==> config.mk <==
export PLATFORM = asap7
export DESIGN_NAME = exu_chn_dispatch_flat
export DESIGN_NICKNAME = d
export VERILOG_FILES = /design/src/rtl/exu_chn_dispatch_if.sv /design/src/rtl/exu_chn_dispatch.sv /design/src/flat_wrapper.sv
export SDC_FILE = /design/constraint.sdc
export NUM_CORES = 1
export LEC_CHECK = 0
export BUFFER_PORTS_ARGS = -buffer_cell BUFx4_ASAP7_75t_R
export CAP_MARGIN = 20
export CORE_MARGIN = 1.5
export CORE_UTILIZATION = 25
export CORNER = TC
export DETAILED_ROUTE_END_ITERATION = 8
export GPL_TIMING_DRIVEN = 0
export HOLD_SLACK_MARGIN = 10.0
export PLACE_DENSITY = 0.5
export SLEW_MARGIN = 40
export SYNTH_ARGS = -nofsm -noshare
export SYNTH_HDL_FRONTEND = slang
export SYNTH_SLANG_ARGS = --single-unit
export TNS_END_PERCENT = 10
==> constraint.sdc <==
# times in ps, capacitances in fF
create_clock -name clk -period 300 [get_ports clk]
set_clock_uncertainty 15 [all_clocks]
set_input_delay 30 -clock clk [delete_from_list [all_inputs] [get_ports clk]]
set_output_delay 30 -clock clk [all_outputs]
set_load 2 [all_outputs]
==> src/rtl/exu_chn_dispatch_if.sv <==
// Handshake bundle between issue, the execute dispatcher and its channel handlers.
// slave = dispatcher side, master = issue logic plus handlers.
interface exu_chn_dispatch_if #(
    parameter int CHN_NUM = 5,
    parameter int PKT_W   = 96
);
    logic               req_vld;
    logic               req_rdy;
    logic [PKT_W-1:0]   req_pkt;
    logic [CHN_NUM-1:0] req_chn;
    logic               fl_vld;
    logic [CHN_NUM-1:0] chn_sel;
    logic [PKT_W-1:0]   chn_pkt;
    logic [CHN_NUM-1:0] chn_done;
    logic               busy;
    logic               err_vld;
    logic [1:0]         err_code;

    modport slave (
        input  req_vld, req_pkt, req_chn, fl_vld, chn_done,
        output req_rdy, chn_sel, chn_pkt, busy, err_vld, err_code
    );

    modport master (
        output req_vld, req_pkt, req_chn, fl_vld, chn_done,
        input  req_rdy, chn_sel, chn_pkt, busy, err_vld, err_code
    );
endinterface

==> src/rtl/exu_chn_dispatch.sv <==
// Execute-stage dispatcher: holds one instruction, drives a one-hot handler select.
// Define EXU_DISP_WDOG_EN to enable the multi-cycle handler watchdog.
module exu_chn_dispatch #(
    parameter int                 CHN_NUM    = 5,
    parameter int                 PKT_W      = 96,
    parameter logic [CHN_NUM-1:0] MULTI_MASK = CHN_NUM'(5'b00110),
    parameter int                 TO_W       = 8
) (
    input  logic               clk,
    input  logic               rst_n,
    exu_chn_dispatch_if.slave  bus
);

    typedef enum logic {S_IDLE, S_BUSY} state_t;

    state_t             state, state_nxt;
    logic [CHN_NUM-1:0] held_chn_p1;
    logic [PKT_W-1:0]   chn_pkt_p1;
    logic               drop, drop_nxt;
    logic               err_vld_p1;
    logic [1:0]         err_code_p1;
    logic [TO_W-1:0]    wd_cnt;

    logic held_multi, done_hit, wd_expire, complete;
    logic rdy, fire, legal, load, illegal;

`ifdef EXU_DISP_WDOG_EN
    localparam bit WDOG_ON = 1'b1;

    // Counter saturates; expiry is only acted on while the held channel is multi-cycle.
    always_ff @(posedge clk or negedge rst_n) begin
        if (!rst_n) begin
            wd_cnt <= '0;
        end else if (load) begin
            wd_cnt <= '0;
        end else if ((state == S_BUSY) && held_multi && !(&wd_cnt)) begin
            wd_cnt <= wd_cnt + TO_W'(1);
        end
    end
`else
    localparam bit WDOG_ON = 1'b0;

    assign wd_cnt = '0;
`endif

    always_comb begin
        held_multi = |(held_chn_p1 & MULTI_MASK);
        done_hit   = |(held_chn_p1 & MULTI_MASK & bus.chn_done);
        wd_expire  = WDOG_ON && (state == S_BUSY) && held_multi && (&wd_cnt) && !done_hit;
        complete   = (state == S_BUSY) && (!held_multi || done_hit || wd_expire);

        // A pending drop keeps the port open so the victim request can be swallowed.
        rdy     = drop || (state == S_IDLE) || complete;
        fire    = bus.req_vld && rdy;
        legal   = $onehot(bus.req_chn);
        load    = fire && !drop && legal;
        illegal = fire && !drop && !legal;

        drop_nxt = drop;
        if (bus.fl_vld) begin
            drop_nxt = 1'b1;
        end else if (fire && drop) begin
            drop_nxt = 1'b0;
        end

        state_nxt = state;
        if (load) begin
            state_nxt = S_BUSY;
        end else if (complete) begin
            state_nxt = S_IDLE;
        end
    end

    // ---- stage p1: held instruction and error pulse ----
    always_ff @(posedge clk or negedge rst_n) begin
        if (!rst_n) begin
            state       <= S_IDLE;
            drop        <= 1'b0;
            held_chn_p1 <= '0;
            chn_pkt_p1  <= '0;
            err_vld_p1  <= 1'b0;
            err_code_p1 <= 2'd0;
        end else begin
            state      <= state_nxt;
            drop       <= drop_nxt;
            err_vld_p1 <= illegal || wd_expire;
            if (illegal) begin
                err_code_p1 <= 2'd1;
            end else if (wd_expire) begin
                err_code_p1 <= 2'd2;
            end else begin
                err_code_p1 <= 2'd0;
            end
            if (load) begin
                held_chn_p1 <= bus.req_chn;
                chn_pkt_p1  <= bus.req_pkt;
            end
        end
    end

    assign bus.req_rdy  = rdy;
    assign bus.chn_sel  = (state == S_BUSY) ? held_chn_p1 : '0;
    assign bus.chn_pkt  = chn_pkt_p1;
    assign bus.busy     = (state == S_BUSY);
    assign bus.err_vld  = err_vld_p1;
    assign bus.err_code = err_code_p1;

endmodule

==> src/flat_wrapper.sv <==
// flat-port wrapper written by rule: the top's interface ports become plain ports
module exu_chn_dispatch_flat 
#(
    parameter int                 CHN_NUM    = 5,
    parameter int                 PKT_W      = 96,
    parameter logic [CHN_NUM-1:0] MULTI_MASK = CHN_NUM'(5'b00110),
    parameter int                 TO_W       = 8
)
  (clk, rst_n, bus_req_vld, bus_req_pkt, bus_req_chn, bus_fl_vld, bus_chn_done, bus_req_rdy, bus_chn_sel, bus_chn_pkt, bus_busy, bus_err_vld, bus_err_code);
  exu_chn_dispatch_if #(.CHN_NUM(CHN_NUM), .PKT_W(PKT_W)) bus_i ();
  input  logic clk;
  input  logic rst_n;
  input wire logic [$bits(bus_i.req_vld)-1:0] bus_req_vld;
  input wire logic [$bits(bus_i.req_pkt)-1:0] bus_req_pkt;
  input wire logic [$bits(bus_i.req_chn)-1:0] bus_req_chn;
  input wire logic [$bits(bus_i.fl_vld)-1:0] bus_fl_vld;
  input wire logic [$bits(bus_i.chn_done)-1:0] bus_chn_done;
  output wire logic [$bits(bus_i.req_rdy)-1:0] bus_req_rdy;
  output wire logic [$bits(bus_i.chn_sel)-1:0] bus_chn_sel;
  output wire logic [$bits(bus_i.chn_pkt)-1:0] bus_chn_pkt;
  output wire logic [$bits(bus_i.busy)-1:0] bus_busy;
  output wire logic [$bits(bus_i.err_vld)-1:0] bus_err_vld;
  output wire logic [$bits(bus_i.err_code)-1:0] bus_err_code;
  assign bus_i.req_vld = bus_req_vld;
  assign bus_i.req_pkt = bus_req_pkt;
  assign bus_i.req_chn = bus_req_chn;
  assign bus_i.fl_vld = bus_fl_vld;
  assign bus_i.chn_done = bus_chn_done;
  assign bus_req_rdy = bus_i.req_rdy;
  assign bus_chn_sel = bus_i.chn_sel;
  assign bus_chn_pkt = bus_i.chn_pkt;
  assign bus_busy = bus_i.busy;
  assign bus_err_vld = bus_i.err_vld;
  assign bus_err_code = bus_i.err_code;
  exu_chn_dispatch #(.CHN_NUM(CHN_NUM), .PKT_W(PKT_W), .MULTI_MASK(MULTI_MASK), .TO_W(TO_W)) u_core (.clk(clk), .rst_n(rst_n), .bus(bus_i));
endmodule
# Word-level counts from Yosys, hierarchy flattened
# Index checks and enable logic that the tools add are counted.
# op_classes
n_addsub	4
n_eq_ne	1
n_mux	6
n_bitwise	2
reduce_logical	16
# op_table
operator	n
logical AND 1 bit	6
bitwise AND 3 x 5 -> 5 bit	1
two-way mux 1 bit	5
two-way mux 5 bit	1
OR reduction 5 bit	1
adder 1 x 1 -> 2 bit	2
nonzero test 2 bit	2
adder 3 x 1 -> 3 bit	1
adder 3 bit	1
equality test 3 x 1 -> 1 bit (second input constant)	1
logical NOT 1 bit	3
logical OR 1 bit	3
OR reduction 2 bit	1
NOT 1 bit	1
# word_totals
regBits	105
elab_cells	35

# Depth between registers and ports, before layout
# Gate-level depths: netlist of the first run.
# logic_depth
ltp_word	9
depth_mapped	7
depth_no_buf	5

# Least setup slack after synthesis of the first run
# Ideal clock, no wire load.
# synth_path
path_type	register to register
startpoint	register u_core.held_chn_p1[1]
endpoint	register u_core.chn_pkt_p1[63] (netlist: u_core.bus.chn_pkt[63])
setup_time_ps	18.8
arrival_ps	244.0
t_required_ps	266.2
slack_ps	22.2
path_stages_with_launch	8
n_path_buf	2
period_less_slack_ps	277.8
cell_sequence	DFFASRHQNx1 NAND2x1 OA21x2 AO21x2 BUFx6f BUFx4f AO211x2 OA21x2
# synth_via
elab_chain_len	8
elab_cells_between_ends	10
cone_classes	bitwise: 1; reduce/logical: 9
# synth_lines
item	line	source
start, declared	exu_chn_dispatch.sv:17	logic [CHN_NUM-1:0] held_chn_p1;
start signal, assigned	exu_chn_dispatch.sv:95	held_chn_p1 <= bus.req_chn;
bitwise AND 3 x 5 -> 5 bit / OR reduction 2 bit (equally long branches)	exu_chn_dispatch.sv:48, exu_chn_dispatch.sv:47	
OR reduction 5 bit / logical NOT 1 bit (equally long branches)	exu_chn_dispatch.sv:48, exu_chn_dispatch.sv:50	
logical OR 1 bit *	exu_chn_dispatch.sv:50	complete = (state == S_BUSY) && (!held_multi || done_hit || wd_expire);
logical AND 1 bit *	exu_chn_dispatch.sv:50	
logical OR 1 bit *	exu_chn_dispatch.sv:53	rdy = drop || (state == S_IDLE) || complete;
logical AND 1 bit *	exu_chn_dispatch.sv:54	fire = bus.req_vld && rdy;
logical AND 1 bit * (2 in a row)	exu_chn_dispatch.sv:56	load = fire && !drop && legal;
end signal, assigned	exu_chn_dispatch.sv:96	chn_pkt_p1 <= bus.req_pkt;
end, declared	exu_chn_dispatch.sv:18	logic [PKT_W-1:0] chn_pkt_p1;
# Mark *: on every way between the ends. The rest lies on a longest branch, timed or not.
# A chain may end at the register's enable or synchronous reset.

# Worst setup path in the final report of the first run
# layout_path
startpoint	register u_core.held_chn_p1[2]
endpoint	register u_core.chn_pkt_p1[56] (netlist: u_core.bus.chn_pkt[56])
# The elaborated chain is that of the path after synthesis.

==> results of run 1 <==
[timing repair]
item                                   4_1_cts  5_1_grt
hold buffers                               192      103
resized for setup                            0       10
endpoints found under the hold margin      168       87
setup endpoints to repair                   69       75
setup buffers                                2        0
[flip-flops by register name (all words and copies together) (netlist names)]
signal               cells
u_core.bus.err_code      1
u_core.drop              1
u_core.bus.chn_pkt      96
u_core.held_chn_p1       5
u_core.bus.busy          1
[worst min-delay path, stage by stage]
cell    delay [ps]
BUFx4           19
INVx1            6
OA21x2          25
AO32x1          20
BUFx2           18
[through the flow]
step / setup slack, ps / TNS [ps]
6_report: 6.85 / 0
5_1_grt: -1.50 / -7.25
2_1_floorplan: 22.2 / 0
4_1_cts: 1.31 / 0
3_3_place_gp: -0.790 / -2.42
3_5_place_dp: -0.947 / -3.60
[synth_stat cells]
cell type      n
BUFx6f        21
AOI21x1        2
OR4x1          1
TIEHIx1        1
NAND2x1        3
AO32x1         1
BUFx2          9
DFFASRHQNx1  104
NOR2x1         6
BUFx4f         8
AND2x2         1
BUFx3          9
OR5x1          3
XNOR2x1        1
INVx1        106
OA21x2       100
NAND3x1        1
AND2x4         1
TIELOx1        1
AO21x2         1
OAI21x1        3
AO211x2      101
[cells by family after synthesis]
family,count (synthesis)
compound gates,208
other cells,2
buf+inv,153
simple gates,16
flops,104
xor+xnor,1
[worst paths after layout]
kind                                        from                     end  slack [ps]  cells after the start
max                        u_core.held_chn_p1[2]  u_core.bus.chn_pkt[56]           7                      6
min                              bus_chn_done[1]         u_core.bus.busy          15                      5
max reg2reg                u_core.held_chn_p1[2]  u_core.bus.chn_pkt[56]           7                      6
min reg2reg                u_core.held_chn_p1[0]   u_core.held_chn_p1[0]          42                      1
max in group asynchronous                  rst_n  u_core.bus.chn_pkt[53]         142                      8
min in group asynchronous                  rst_n  u_core.bus.chn_pkt[31]          16                      6
[cell type report]
class                           instances  area, sq um  area share
Timing Repair Buffer                  512         44.5       0.315
Sequential cell                       104         39.4       0.279
Multi-Input combinational cell        225         36.4       0.258
Buffer                                 47         5.77      0.0409
Inverter                              106         4.65      0.0329
Tie cell                              105         4.59      0.0325
Tap cell                              136         3.97      0.0281
Clock buffer                           13         1.68      0.0119
Clock inverter                          3        0.248     0.00176
[report_power, final]
| part | switching [mW] | internal (mW) |
|---|---|---|
| Sequential | 0.0469 | 0.595 |
| Combinational | 0.332 | 0.462 |
| Clock | 0.149 | 0.109 |
| Total | 0.528 | 1.17 |
[layout by cell type (no fill, tap or decap), types with 6 or more instances in the layout]
cell type / n
TIEHIx1: 104
BUFx3: 12
BUFx2: 303
DFFASRHQNx1: 104
NOR2x1: 6
AO211x2: 101
BUFx4: 219
BUFx6f: 28
OA21x2: 100
INVx1: 105
[layer usage]
| layer | vias to the layer above | GRT usage |
|---|---|---|
| M7 | - | 0 |
| M1 | 2769 | - |
| M2 | 3845 | 0.141 |
| M4 | 115 | 0.0328 |
| M6 | 0 | 0 |
| M3 | 363 | 0.117 |
| M5 | 0 | 0.0250 |
==> flow_summary.toml, run 1 <==
[layout]
drive_gt1_frac = 0.700
fillerInstances = 1610
nets = 1220
num_antenna_cells = 0
fin_area_sq_um = 141
stdcell_count = 1251
area_delta_synth_final_pct = 64.2
utilization = 0.415

[power_and_ir_drop]
vdd_drop_max_mv = 2.38
pwr_density_cell_nw_per_um2 = 12000
totalPowerFinal_mw = 1.69
power.leakage_nw = 114

[route]
drt_wl_total_um = 2530
drtAntennaViolNets = 0
highest_layer = "M5"
drt_pass1_iterations = 3
drt-vias-per-instance = 5.67
wl_m3_um = 1130
drt_iter0_markers = 46
routedWlPerCell_um = 2.02
wl_m4_um = 236
dr_total_vias = 7092
m2_length_um = 1020
drc = 0

[worst_setup_path]
cp.buffers_inverters = 1
slowest_stage = "DFFASRHQNx1"
arrival_ps = 331
cp_max_fo = 10
max_stage_delay_ps = 78
endpoint_kind = "register"
cp.required_ps = 338
worst-setup-path-type = "register to register"
worst_setup_path_start_kind = "register"
critPathTopFamily = "compound AO/OA/AOI/OAI gates"
crit_chain = "NAND2x1 > OA21x2 > AO21x2 > BUFx2 > AO211x2 > OA21x2"
cp_common_cell = "OA21x2"

[die]
start_util = 0.253
die_area_sq_um = 464
placementRows = 68
core_sq_um = 340
die_w_um = 21.5
top_level_ports = 216
die_h_um = 21.5

[place]
io_buffers = 211
dpl.hpwl_um = 1760
place_area_sq_um = 117
dpl.cell_count = 936
place.gp.congestion = 0.540

[yosys]
synth-compound-area-share = 0.402
synth-xor-area-share = 0.00204
synth_area_per_cell_sq_um = 0.178
netlist_area_sq_um = 86.0
syn_inst = 484
ys_seq_area_frac = 0.459
synth_comb_area_leader = "compound AO/OA/AOI/OAI gates"
synth-simple-area-share = 0.0190
synth_cell_types = 22
synth_top_area_frac = 0.459
yosysWarnings = 1
yosys.area_share.adder = 0
yosys.area.top_type = "DFFASRHQNx1"
synth_seq_cells = 104
netlist_top_cells_area = "DFFASRHQNx1 46%, AO211x2 27%, OA21x2 12%, INVx1 5.4%, BUFx6f 3.6%"

[clock_network]
htreeDepth = 3
cts-root-buf = "BUFx4"
cts_sinks = 104
numCtsBuffers = 9
cts_tree = "built"
cts_max_path_buffers = 2
clk_latency_ps = 69
clk_pin_slew_ps = 31

[sta]
worst_hold_slack_ps = 15.1
tightestPinTransition_ps = 73.5
fmax_mhz = 3410
setup_viol = 0
slew_headroom = 0.770
hold_viol = 0
rsz0062_at_grt = "true"
timing.final.crit_share = 0.977
slew_violations = 0
fin_crit_ps = 293

[run_status]
status = "completed"

[global_routing]
gr-total-overflow = 0
grt_pass1_wl_um = 3600
grt_pass1_vias = 6422
grt_use_total = 0.0638
grt_max_degree = 40

[min_path]
holdCritPathClass = "input pin to register"

[job]
max-cap-violations = 0
No activity file was read; power rests on OpenSTA's default activity.
==> inputs of run 2 (changes only) <==
==> constraint.sdc (replaced) <==
# times in ps, capacitances in fF
create_clock -name clk -period 300 [get_ports clk]
set_clock_uncertainty 15 [all_clocks]
set_input_delay 60 -clock clk [delete_from_list [all_inputs] [get_ports clk]]
set_output_delay 60 -clock clk [all_outputs]
set_load 2 [all_outputs]
==> run 2 against run 1 <==
The run now ends with setup timing unresolved. Clock power about the same. First-iteration DRC count stayed put. Non-clock buffer count is 191 lower. Final cell count down 15%. Largest power group unchanged. Fmax shrank 3.3%. Critical path depth shrank 2. Hold slack improved by 0.80 ps. Clock-buffer cell count is the same. Flip-flop and latch count stayed put.
==> flow_summary.toml, run 2 (synthesis gave the netlist of run 1 again) <==
[clock_network]
clk_latency_ps = 70
numCtsBuffers = 9
clk_pin_slew_ps = 32
cts_max_path_buffers = 2
htreeDepth = 3
cts_sinks = 104
cts_tree = "built"
cts-root-buf = "BUFx4"

[layout]
drive_gt1_frac = 0.637
area_delta_synth_final_pct = 48.1
fillerInstances = 1607
final_cell_mix = "218 x BUFx4, 114 x BUFx2, 105 x INVx1"
largest_reg_flops = 96
mostFrequentLayoutCell = "BUFx4"
nets = 1029
num_antenna_cells = 0
stdcell_count = 1060

[worst_setup_path]
cp.required_ps = 225
cp_max_fo = 3
worst-setup-path-type = "register to output pin"
endpoint_kind = "output pin"
rr_worst_depth = 6
arrival_ps = 228
worst_setup_path_start_kind = "register"

[sta]
slew_headroom = 0.507
timing.final.crit_share = 1.01
setup_viol = 1
tightestPinTransition_ps = 158
fin_crit_ps = 303
slew_violations = 0
worst_hold_slack_ps = 15.9
layout_setup_ws_ps = -3.30
rsz0062_at_grt = "true"
hold_viol = 0
fmax_mhz = 3300

[die]
die_h_um = 21.5
die_w_um = 21.5
start_util = 0.253
core_sq_um = 340
die_area_sq_um = 464
top_level_ports = 216
placementRows = 68

[place]
place_ws_ps = -11.6
dpl.hpwl_um = 1760
dpl.cell_count = 936
place.gp.congestion = 0.540
io_buffers = 211

[job]
max-cap-violations = 0

[route]
dr_total_vias = 6242
drtAntennaViolNets = 0
drt_iter0_markers = 46
drt_wl_total_um = 2370
m2_length_um = 984
routedWlPerCell_um = 2.24
drt_pass1_iterations = 4
drt-vias-per-instance = 5.89
drc = 0
wl_m3_um = 1020
wl_m4_um = 234

[global_routing]
grt_pass1_vias = 6003
grt_max_degree = 40
grt_use_total = 0.0619
gr-total-overflow = 0
grt_pass1_wl_um = 3480

[run_status]
failed_checks = "setup timing"
status = "finished with violations"

[power_and_ir_drop]
pwr_density_cell_nw_per_um2 = 13000
power.leakage_nw = 101
vdd_drop_max_mv = 2.35

[min_path]
holdCritPathClass = "input pin to asynchronous set/reset pin"
==> run 2: final cells by class <==
type / count / area (sq um) / area share
Sequential cell: 104 / 39.4 / 0.310
Multi-Input combinational cell: 225 / 36.4 / 0.286
Timing Repair Buffer: 321 / 30.4 / 0.239
Buffer: 47 / 5.99 / 0.0471
Inverter: 106 / 4.65 / 0.0365
Tie cell: 105 / 4.59 / 0.0361
Tap cell: 136 / 3.97 / 0.0311
Clock buffer: 13 / 1.68 / 0.0132
Clock inverter: 3 / 0.248 / 0.00195
==> run 2: critical path, stage by stage, from the launching register on <==
cell and delay, ps:
DFFASRHQNx1 78, NAND2x1 18, OA21x2 28, NAND3x1 13
BUFx6f 22
==> run 2: per-stage QoR <==
| stage | instance area [sq um] | setup TNS (ps) | util | power (mW) |
|---|---|---|---|---|
| final | 127 | -3.30 | 0.374 | 1.65 |
| after global routing | 127 | -18.1 | 0.374 | 1.72 |
| after CTS | 127 | -15.1 | 0.373 | 1.67 |
| after detailed placement | 117 | -700 | 0.344 | 1.39 |
| after global placement | 116 | -635 | 0.341 | 1.38 |
| after floorplan | 90.5 | 0 | - | 1.04 |
==> run 2: routing by layer <==
metal | share of wire | vias to the layer above | global-route usage
M4 | 0.099 | 113 | 0.0322
M1 | - | 2387 | -
M6 | 0 | 0 | 0
M5 | 0.056 | 0 | 0.0246
M3 | 0.43 | 322 | 0.111
M7 | 0 | - | 0
M2 | 0.42 | 3420 | 0.138
==> run 2: final timing paths <==
| check | start | to | slack (ps) |
|---|---|---|---|
| worst min register to register | u_core.held_chn_p1[0] | u_core.held_chn_p1[0] | 42 |
| worst max-delay path | u_core.held_chn_p1[2] | bus_req_rdy | -3 |
| worst min-delay path | rst_n | u_core.bus.chn_pkt[30] | 16 |
| min in group clk | bus_req_chn[0] | u_core.held_chn_p1[0] | 17 |
| worst max register to register | u_core.held_chn_p1[2] | u_core.bus.chn_pkt[56] | 8 |
| max in group asynchronous | rst_n | u_core.bus.chn_pkt[53] | 178 |
==> run 2: power by group <==
group,switching [mW],internal [mW]
clock network,0.146,0.109
registers,0.0468,0.595
logic,0.321,0.433
total,0.514,1.14
==> run 2: timing repair <==
item | CTS | global route
endpoints found under the hold margin | 129 | 1
cloned | 0 | 0
setup buffers | 2 | 1
hold buffers | 104 | 1
resized for setup | 9 | 4
pin swaps | 1 | 2
endpoints found under the setup margin | 70 | 82
